===== src/rtl/seq_divider.sv =====
// Sequential restoring divider: one quotient bit per clock.
// Shares the addsub block with the multiplier for its trial subtraction.

module addsub #(
    parameter int width = 9
) (
    input  logic [width-1:0] a,
    input  logic [width-1:0] b,
    input  logic             add_sub,
    output logic [width-1:0] result
);

    // add_sub = 1 adds, add_sub = 0 subtracts
    always_comb begin
        result = add_sub ? (a + b) : (a - b);
    end

endmodule

module seq_divider #(
    parameter int dw = 8
) (
    input  logic          clk,
    input  logic          rst_n,
    input  logic          start,
    input  logic [dw-1:0] dividend,
    input  logic [dw-1:0] divisor,
    output logic          busy,
    output logic          done,
    output logic [dw-1:0] quotient,
    output logic [dw-1:0] remainder,
    output logic          div_by_zero
);

    localparam int cw = $clog2(dw + 1);

    typedef enum logic [1:0] {
        IDLE = 2'd0,
        CALC = 2'd1,
        DONE = 2'd2
    } state_t;

    state_t state;
    state_t state_next;

    // Partial remainder stays below D, so its top (dw+1)th bit is always
    // zero and only the low dw bits are kept.
    logic [dw-1:0] r;
    logic [dw-1:0] q;
    logic [dw-1:0] d;
    logic [cw-1:0] cnt;

    logic [dw:0]   s;
    logic [dw:0]   t;
    logic [dw-1:0] r_next;
    logic [dw-1:0] q_next;
    logic          accept;
    logic          zero_div;
    logic          last;

    addsub #(
        .width(dw + 1)
    ) u_sub (
        .a      (s),
        .b      ({1'b0, d}),
        .add_sub(1'b0),
        .result (t)
    );

    // Trial subtraction step and handshake decode
    always_comb begin
        s        = {r, q[dw-1]};
        r_next   = t[dw] ? s[dw-1:0] : t[dw-1:0];
        q_next   = {q[dw-2:0], ~t[dw]};
        accept   = start && (state == IDLE || state == DONE);
        zero_div = (divisor == '0);
        last     = (cnt == cw'(1));
    end

    // State register
    always_ff @(posedge clk or negedge rst_n) begin
        if (!rst_n) begin
            state <= IDLE;
        end else begin
            state <= state_next;
        end
    end

    // Next-state logic and Moore outputs
    always_comb begin
        state_next = state;
        busy       = 1'b0;
        done       = 1'b0;
        unique case (state)
            IDLE: begin
                if (start) begin
                    state_next = zero_div ? DONE : CALC;
                end
            end
            CALC: begin
                busy = 1'b1;
                if (last) begin
                    state_next = DONE;
                end
            end
            DONE: begin
                done = 1'b1;
                if (start) begin
                    state_next = zero_div ? DONE : CALC;
                end else begin
                    state_next = IDLE;
                end
            end
            default: begin
                state_next = IDLE;
            end
        endcase
    end

    // Working registers: load on accept, shift/subtract during CALC
    always_ff @(posedge clk or negedge rst_n) begin
        if (!rst_n) begin
            r   <= '0;
            q   <= '0;
            d   <= '0;
            cnt <= '0;
        end else if (accept && !zero_div) begin
            r   <= '0;
            q   <= dividend;
            d   <= divisor;
            cnt <= cw'(dw);
        end else if (state == CALC) begin
            r   <= r_next;
            q   <= q_next;
            cnt <= cnt - cw'(1);
        end
    end

    // Result registers change only on completion edges
    always_ff @(posedge clk or negedge rst_n) begin
        if (!rst_n) begin
            quotient    <= '0;
            remainder   <= '0;
            div_by_zero <= 1'b0;
        end else if (accept && zero_div) begin
            quotient    <= '1;
            remainder   <= dividend;
            div_by_zero <= 1'b1;
        end else if (state == CALC && last) begin
            quotient    <= q_next;
            remainder   <= r_next;
            div_by_zero <= 1'b0;
        end
    end

endmodule


===== config.mk =====
export PLATFORM = ihp-sg13g2
export DESIGN_NAME = seq_divider
export DESIGN_NICKNAME = d
export VERILOG_FILES = /design/src/rtl/seq_divider.sv
export SDC_FILE = /design/constraint.sdc
export NUM_CORES = 1
export LEC_CHECK = 0
export BUFFER_PORTS_ARGS = -buffer_cell sg13g2_buf_2
export CAP_MARGIN = 40
export CORE_ASPECT_RATIO = 0.7
export CORE_MARGIN = 25
export CORE_UTILIZATION = 57
export CTS_CLUSTER_DIAMETER = 40
export DETAILED_ROUTE_END_ITERATION = 6
export PLACE_DENSITY = 0.86
export SKIP_CTS_REPAIR_TIMING = 1
export SYNTH_ARGS = -nofsm -noshare
export SYNTH_HDL_FRONTEND = slang
export SYNTH_SLANG_ARGS = --single-unit

===== constraint.sdc =====
create_clock -name clk -period 1.5 [get_ports clk]
set_input_delay 0.3 -clock clk [delete_from_list [all_inputs] [get_ports clk]]
set_output_delay 0.3 -clock clk [all_outputs]
set_load 0.005 [all_outputs]

==> results of run 1 <==
## area by class of cell
type	count	area (sq um)
repair buffers	101	849.1
flip-flops and latches	47	2312
inverters	26	141.5
clock buffers	9	130.6
fillers	342	2168
clock inverters	1	5.443
multi-input cells	195	2012
## routing by layer
metal | wire [microns] | share of wire (%) | vias up
Metal5 | 70 | 0.66 | -
Metal1 | - | - | 1235
Metal3 | 4436 | 42 | 133
Metal4 | 789 | 7.5 | 9
Metal2 | 5241 | 50 | 1153
## registers in the layout (all words and copies together) (netlist names)
signal       flops
quotient         8
div_by_zero      1
d                8
q                8
state            2
remainder        8
cnt              4
r                8
## how the worst max path moves through the flow
stage                          start  cells after the start                        to
CTS                 d[5]$_DFFE_PN0P_                      8  remainder[4]$_DFFE_PN0P_
detailed placement  d[5]$_DFFE_PN0P_                      8  remainder[4]$_DFFE_PN0P_
finish              d[4]$_DFFE_PN0P_                     10          r[7]$_DFFE_PN0P_
global route        r[1]$_DFFE_PN0P_                      8          r[4]$_DFFE_PN0P_
global placement    d[5]$_DFFE_PN0P_                      8  remainder[0]$_DFFE_PN0P_
floorplan           d[4]$_DFFE_PN0P_                      8  remainder[4]$_DFFE_PN0P_
## logic make-up (layout without fill, tap and decap cells)
| family | Yosys count | after routing | share of synthesized area, % |
|---|---|---|---|
| multiplexers | 5 | 5 | 2.028 |
| AND/OR/NAND/NOR | 89 | 89 | 17.61 |
| buffers and inverters | 39 | 137 | 6.043 |
| XOR/XNOR | 14 | 14 | 4.453 |
| AO/OA/AOI/OAI | 87 | 87 | 19.41 |
| flip-flops | 47 | 47 | 50.45 |
## through the flow
stage	power [uW]	util (%)	TNS, ns	hold slack [ns]
after floorplan	4272	-	0	0.2709
final	5844	71.54	-1.284	0.2427
after global placement	4993	68.37	0	0.2713
after detailed placement	5108	68.37	-0.6317	0.2756
after CTS	5618	70.16	-0.9283	0.2291
after global routing	6204	71.54	-3.331	0.2306
## placed cells by master, fill, tap and decap left out, types with 11 or more instances in the layout
cell | netlist | routed
nor2_1 | 15 | 15
inv_1 | 26 | 27
a21oi_1 | 11 | 11
o21ai_1 | 36 | 36
buf_4 | 3 | 11
nand2_1 | 18 | 18
a22oi_1 | 31 | 31
xnor2_1 | 13 | 13
nand3_1 | 12 | 12
buf_1 | 8 | 51
buf_2 | 1 | 47
dfrbpq_1 | 47 | 42
## power groups by stage
stage                     clock network (uW)  registers, uW  logic (uW)
final                                    484           2700        2660
after global routing                     548           2740        2920
after CTS                                496           2680        2440
after detailed placement                   0           2700        2410
after global placement                     0           2690        2310
after floorplan                            0           2670        1610
## critical path, stage by stage, from the launching register on
cell and delay (ns):
dfrbpq_2 0.20, xnor2_1 0.11, nand4_1 0.16, buf_1 0.10, buf_2 0.08, nor4_2 0.21, o21ai_1 0.13, buf_2 0.10
a221oi_1 0.21, a22oi_1 0.12, nand4_1 0.06
==> results.json, run 1 <==
{
  "drv_slew": 0,
  "ys_seq_area_share_pct": 50.45,
  "grt_pass1_vias": 2435,
  "grt_overflow_total": 0,
  "drv_fanout": 0,
  "yosys-top-cells-count": "dfrbpq_1, o21ai_1, a22oi_1",
  "clk_pin_slew_ns": 0.05,
  "sequentialPowerShare_pct": 46.1,
  "syn_inst": 281,
  "drv_cap": 0,
  "arrival_ns": 1.72,
  "dieArea_sq_um": 19600,
  "status": "finished with violations",
  "hold_depth": 3,
  "place_ws_ns": -0.07069,
  "drive_gt1_share_pct": 19.26,
  "post-synth-top-area-cell": "dfrbpq_1",
  "violations": "setup timing",
  "combPwrFrac_pct": 45.6,
  "ys_seq_elements": 47,
  "tritoncts": "built",
  "post_dp_cell_area_sq_um": 5209,
  "hold_viol_final": 0,
  "fin_crit_sh_pct": 107.5,
  "busiest_layer": "Metal2",
  "startpoint_type": "flip-flop",
  "period_minus_slack_ns": 1.612,
  "power_per_cell_area_nw_per_um2": 1072,
  "grt_pass1_wl_microns": 15830,
  "p_int_uw": 3841,
  "crit_path_end_kind": "flip-flop",
  "instances_no_fill": 379,
  "worstPathRequired_ns": 1.61,
  "avgRoutedWirePerCell_microns": 27.80,
  "wirelength_microns": 10540,
  "antenna_found_initial": 0,
  "yosysMostFrequentCell": "dfrbpq_1",
  "reg2reg_to": "r[7]$_DFFE_PN0P_",
  "rsz0062_at_grt": "true",
  "row_count": 19,
  "hp-start": "divisor[2]",
  "top_level_ports": 38,
  "p_leak_uw": 0.1698,
  "worst_pin_slew_ns": 0.2778,
  "cts_buffers": 9,
  "n_antenna_cell": 0,
  "final_cell_area_sq_um": 5450,
  "worst_slack_ns": -0.1124,
  "port_buffers": 37,
  "fin_nets": 399,
  "place_congestion": 0.4813,
  "drt_iter0_drc": 216,
  "synthToLayoutAreaGrowth_pct": 19.40,
  "p_sw_share_pct": 34.28,
  "dp.cells": 362,
  "dieHeight_microns": 124.9,
  "r2r_start": "d[4]$_DFFE_PN0P_",
  "synth.distinct_cells": 29,
  "dr.pass1.iters": 4,
  "synth_top_area_share_pct": 50.45,
  "syn_area_per_cell_sq_um": 16.25,
  "synth_flop_cell": "dfrbpq_1",
  "postRouteAntennaNets": 0,
  "cp_max_fo": 3,
  "synth_warnings": 1,
  "cts-htree-levels": 3,
  "synth_area_leaders": "dfrbpq_1, a22oi_1, o21ai_1, xnor2_1, inv_1",
  "path_class": "reg2reg",
  "clock_power_share_pct": 8.3,
  "grt_use_total_pct": 7.160,
  "viasPerCell": 6.675,
  "hold_end": "d[2]$_DFFE_PN0P_",
  "hold_class": "in2reg",
  "die_w_microns": 157.0,
  "setup_violations": 17,
  "cts.path.max_buffers": 2,
  "syn_nets": 300,
  "clock_latency_ns": 0.22,
  "tap_cells": 0,
  "fmax_mhz": 620.2,
  "slew_headroom_pct": 88.92,
  "syn_area_sq_um": 4565,
  "vias": 2530,
  "clock_sinks": 47,
  "fin_worst_skew_ns": 0.007207,
  "grt_max_degree": 9,
  "core_area_sq_um": 7619,
  "rrSetupSlack_ns": -0.11,
  "grt_use_metal2_pct": 17.69,
  "ir_worst_vdd_v": 0.01126,
  "dpl.hpwl_microns": 8213,
  "start_util_pct": 59.92,
  "grtUsagemetal3_pct": 11.14,
  "global_route.usage.metal4_pct": 0.5550,
  "drc": 0,
  "power_switching_uw": 2003,
  "ff2ff_path_depth": 10,
  "cts_root_buffer": "buf_4"
}
Note: power is estimated with default switching activity, not from simulation.
==> inputs of run 2 (changes only) <==
Settings changed: CORE_UTILIZATION 57 to 58, SYNTH_HIERARCHICAL from default to 1.
==> results.json, run 2 <==
{
  "tritoncts": "built",
  "ys_seq_elements": 47,
  "grt_use_total_pct": 6.471,
  "postRouteAntennaNets": 0,
  "dr.pass1.iters": 4,
  "top_level_ports": 38,
  "yosys-top-cells-count": "dfrbpq_1, mux2_1, nor2_1",
  "cts.path.max_buffers": 2,
  "dieHeight_microns": 127.9,
  "grt_pass1_vias": 2469,
  "avgRoutedWirePerCell_microns": 23.26,
  "core_area_sq_um": 8383,
  "crit_path_end_kind": "flip-flop",
  "syn_area_per_cell_sq_um": 17.11,
  "drv_cap": 0,
  "drt_iter0_drc": 133,
  "path_class": "reg2reg",
  "wl_metal4_microns": 281,
  "yosysMostFrequentCell": "dfrbpq_1",
  "drv_slew": 0,
  "r2r_start": "d[0]$_DFFE_PN0P_",
  "grt_pass1_wl_microns": 15180,
  "violations": "setup timing",
  "die_w_microns": 161.3,
  "hold_class": "in2reg",
  "period_minus_slack_ns": 2.002,
  "n_antenna_cell": 0,
  "drive_gt1_share_pct": 18.38,
  "fmax_mhz": 499.4,
  "grt_max_degree": 11,
  "syn_inst": 294,
  "hold_viol_final": 0,
  "place_congestion": 0.4901,
  "metal3_length_microns": 4135,
  "hp-start": "divisor[7]",
  "cp_max_fo": 6,
  "top_layer_used": "Metal5",
  "port_buffers": 37,
  "synth_top_area_share_pct": 45.77,
  "syn_area_sq_um": 5031,
  "vias": 2444,
  "viasPerCell": 5.833,
  "hold_ws_ns": 0.2684,
  "cts-htree-levels": 3,
  "nFillCells": 371,
  "arrival_ns": 2.12,
  "start_util_pct": 60.02,
  "antenna_found_initial": 0,
  "clock_latency_ns": 0.23,
  "synth.distinct_cells": 37,
  "dpl.hpwl_microns": 7594,
  "worst_slack_ns": -0.5024,
  "status": "finished with violations",
  "post-synth-top-area-cell": "dfrbpq_1",
  "row_count": 20,
  "synth_flop_cell": "dfrbpq_1",
  "fin_worst_skew_ns": 0.005877,
  "tap_cells": 0,
  "slew_headroom_pct": 89.75,
  "startpoint_type": "flip-flop",
  "cts_buffers": 9,
  "setup_violations": 18,
  "worstPathRequired_ns": 1.62,
  "clock_sinks": 47,
  "clk_pin_slew_ns": 0.05,
  "worst_pin_slew_ns": 0.2569,
  "drc": 0,
  "ys_seq_area_share_pct": 45.77,
  "metal2_length_microns": 5302,
  "grt_overflow_total": 0,
  "rsz0062_at_grt": "true",
  "fin_crit_sh_pct": 133.5,
  "startpoint": "d[0]$_DFFE_PN0P_",
  "drv_fanout": 0,
  "synth_warnings": 4,
  "fin_nets": 433,
  "wirelength_microns": 9746,
  "layout_commonest_cell": "buf_1",
  "cts_root_buffer": "buf_4",
  "dieArea_sq_um": 20640,
  "synth_area_leaders": "dfrbpq_1, mux2_1, xnor2_1, nor2_1, nand2_1",
  "final_cell_mix": "buf_1, buf_2, dfrbpq_1, mux2_1",
  "synthToLayoutAreaGrowth_pct": 20.12
}
==> run 2: final timing paths <==
kind | depth (start not counted) | slack [ns] | to
setup / recovery | 13 | -0.50 | remainder[4]$_DFFE_PN0P_
hold / removal | 2 | 0.27 | d[7]$_DFFE_PN0P_
setup reg to reg | 13 | -0.50 | remainder[4]$_DFFE_PN0P_
hold reg to reg | 2 | 0.30 | div_by_zero$_DFFE_PN0P_
max in group asynchronous | 3 | 0.83 | remainder[4]$_DFFE_PN0P_
min in group asynchronous | 1 | 0.31 | r[0]$_DFFE_PN0P_
==> run 2: cell type report <==
cell class	count	area [sq um]	area share, %
Clock inverter	1	5.443	0.09006
Multi-Input combinational cell	212	2400	39.72
Tie cell	8	58.06	0.9607
Inverter	18	99.79	1.651
Clock buffer	15	174.2	2.882
Sequential cell	47	2306	38.16
Timing Repair Buffer	118	999.7	16.54
==> run 2: cells by family (layout without fill, tap and decap cells) <==
logic type | after synthesis | after routing | synth area share [%]
AO/OA/AOI/OAI | 35 | 35 | 6.880
flip-flops | 47 | 47 | 45.77
AND/OR/NAND/NOR | 118 | 118 | 21.28
other | 1 | 8 | 0.1443
buffers and inverters | 34 | 152 | 6.600
multiplexers | 32 | 32 | 11.54
XOR/XNOR | 27 | 27 | 7.790
==> run 2: layer usage <==
layer	up-vias	global-route usage, %
Metal2	1098	16.53
Metal1	1282	-
Metal5	-	0
Metal3	61	10.18
Metal4	3	0
==> run 2: stage by stage <==
| stage | instance area (sq um) | cells | worst slack (ns) | setup TNS, ns | util [%] |
|---|---|---|---|---|---|
| 2_1_floorplan | 5091 | 301 | -0.3782 | -5.311 | - |
| 3_3_place_gp | 5786 | 395 | -0.3962 | -5.906 | 69.03 |
| 3_5_place_dp | 5786 | 395 | -0.4759 | -7.180 | 69.03 |
| 4_1_cts | 5966 | 411 | -0.4893 | -7.337 | 71.17 |
| 5_1_grt | 6044 | 419 | -0.6502 | -10.49 | 72.10 |
| 6_report | 6044 | 419 | -0.5024 | -7.841 | 72.10 |
==> run 2: critical path: stages, from the launching register on <==
cell      delay [ns]
dfrbpq_2        0.20
nor4_2          0.23
or4_1           0.14
nand4_1         0.15
buf_1           0.11
nor3_1          0.10
a21oi_1         0.08
a22oi_1         0.13
nor3_2          0.06
xnor2_1         0.14
buf_8           0.12
mux2_1          0.18
mux2_1          0.13
mux2_1          0.11
Power of run 2 is left out: the tool's default activity adds up to more than one toggle a clock period on the data nets, which glitch-free logic cannot reach.
==> inputs of run 3 (changes only) <==
Settings changed: CELL_PAD_IN_SITES_DETAIL_PLACEMENT from default to 1, CELL_PAD_IN_SITES_GLOBAL_PLACEMENT from default to 1, CORE_UTILIZATION 58 to 47, PLACE_DENSITY 0.86 to 0.87.
Clock period 1.5 ns to 2.1 ns, I/O delays scaled along.
==> results.json, run 3 (synthesized netlist as in run 2, its figures left out) <==
{
  "status": "completed",
  "n_antenna_cell": 0,
  "rrSetupSlack_ns": 0.01,
  "cp_max_fo": 8,
  "wirelength_microns": 10720,
  "hold_end": "div_by_zero$_DFFE_PN0P_",
  "clock_latency_ns": 0.23,
  "die_w_microns": 173.7,
  "tritoncts": "built",
  "fmax_mhz": 478.6,
  "layout_commonest_cell": "dfrbpq_1",
  "ff2ff_path_depth": 14,
  "grt_use_total_pct": 5.896,
  "start_util_pct": 49.24,
  "arrival_ns": 2.21,
  "grt_pass1_wl_microns": 15890,
  "hold_class": "reg2reg",
  "fin_nets": 398,
  "slew_headroom_pct": 90.04,
  "rsz0062_at_grt": "true",
  "grt_max_degree": 11,
  "drv_fanout": 0,
  "postRouteAntennaNets": 0,
  "dieHeight_microns": 136.6,
  "period_minus_slack_ns": 2.090,
  "clk_pin_slew_ns": 0.05,
  "place_congestion": 0.4701,
  "seq_area_sq_um": 2308,
  "dr.pass1.iters": 4,
  "reg2reg_to": "remainder[1]$_DFFE_PN0P_",
  "core_area_sq_um": 10220,
  "synthToLayoutAreaGrowth_pct": 13.92,
  "hold_viol_final": 0,
  "worstPathRequired_ns": 2.22,
  "startpoint_type": "flip-flop",
  "cts-htree-levels": 3,
  "multi_input_area_sq_um": 2429,
  "tap_cells": 0,
  "fin_worst_skew_ns": 0.003798,
  "final_cell_area_sq_um": 5732,
  "drt_iter0_drc": 139,
  "final_cell_mix": "dfrbpq_1, buf_2, buf_1, mux2_1, nand2_1",
  "r2r_start": "d[1]$_DFFE_PN0P_",
  "vias": 2284,
  "drive_gt1_share_pct": 19.05,
  "setup_violations": 0,
  "hold_depth": 2,
  "drc": 0,
  "antenna_found_initial": 0,
  "grt_pass1_vias": 2413,
  "hold_ws_ns": 0.3068,
  "cts_root_buffer": "buf_4",
  "port_buffers": 37,
  "instances_no_fill": 378,
  "dieArea_sq_um": 23720,
  "worst_slack_ns": 0.01038,
  "nFillCells": 687,
  "path_class": "reg2reg",
  "avgRoutedWirePerCell_microns": 28.36,
  "dp.cells": 349,
  "top_level_ports": 38,
  "fin_crit_sh_pct": 99.51,
  "grt_overflow_total": 0,
  "worst_pin_slew_ns": 0.2497,
  "hp-start": "div_by_zero$_DFFE_PN0P_",
  "cts_buffers": 9,
  "drv_cap": 0,
  "crit_path_end_kind": "flip-flop",
  "viasPerCell": 6.042,
  "cts.path.max_buffers": 2,
  "dpl.hpwl_microns": 8191,
  "row_count": 22,
  "place_ws_ns": -0.1013,
  "drv_slew": 0,
  "post_dp_cell_area_sq_um": 5391,
  "clock_sinks": 47
}
## run 3: final cells by class
class,instances,area share [%]
multi-input combinational,212,42.39
sequential,47,40.27
timing repair buffer,83,12.22
clock buffer,9,2.279
inverter,18,1.741
tie,8,1.013
clock inverter,1,0.09497
## run 3: routing by layer
metal   global-route usage (%)  vias to the layer above  routed length (microns)
Metal4                       0                        0                      144
Metal1                       -                     1205                        -
Metal2                   14.85                     1055                     6040
Metal3                   9.461                       24                     4535
Metal5                       0                        -                        0
## run 3: critical path, cell delays in order (launching register included)
cell and delay (ns):
dfrbpq_2 0.21, nor4_2 0.21, buf_1 0.12, buf_2 0.10, a21oi_2 0.08, xor2_1 0.16, nor2_2 0.09, o21ai_1 0.10
o21ai_1 0.08, nor3_2 0.11, xnor2_1 0.16, buf_8 0.13, mux2_1 0.17, mux2_1 0.13, mux2_1 0.12
## run 3: how the worst max path moves through the flow
stage	start	to	slack, ns	depth (start not counted)
global placement	d[0]$_DFFE_PN0P_	remainder[0]$_DFFE_PN0P_	0.06	13
floorplan	d[0]$_DFFE_PN0P_	remainder[0]$_DFFE_PN0P_	0.12	13
finish	d[1]$_DFFE_PN0P_	remainder[1]$_DFFE_PN0P_	0.01	14
detailed placement	d[0]$_DFFE_PN0P_	remainder[1]$_DFFE_PN0P_	-0.10	13
global route	d[3]$_DFFE_PN0P_	remainder[1]$_DFFE_PN0P_	-0.15	14
CTS	d[0]$_DFFE_PN0P_	remainder[1]$_DFFE_PN0P_	-0.12	13
## run 3: per-stage QoR
| step | setup TNS (ns) | util, % |
|---|---|---|
| final | 0 | 56.09 |
| after global routing | -1.310 | 56.09 |
| after CTS | -0.7037 | 54.08 |
| after detailed placement | -0.6082 | 52.75 |
| after global placement | 0 | 52.75 |
| after floorplan | 0 | - |
Power of run 3 is left out for the same reason.
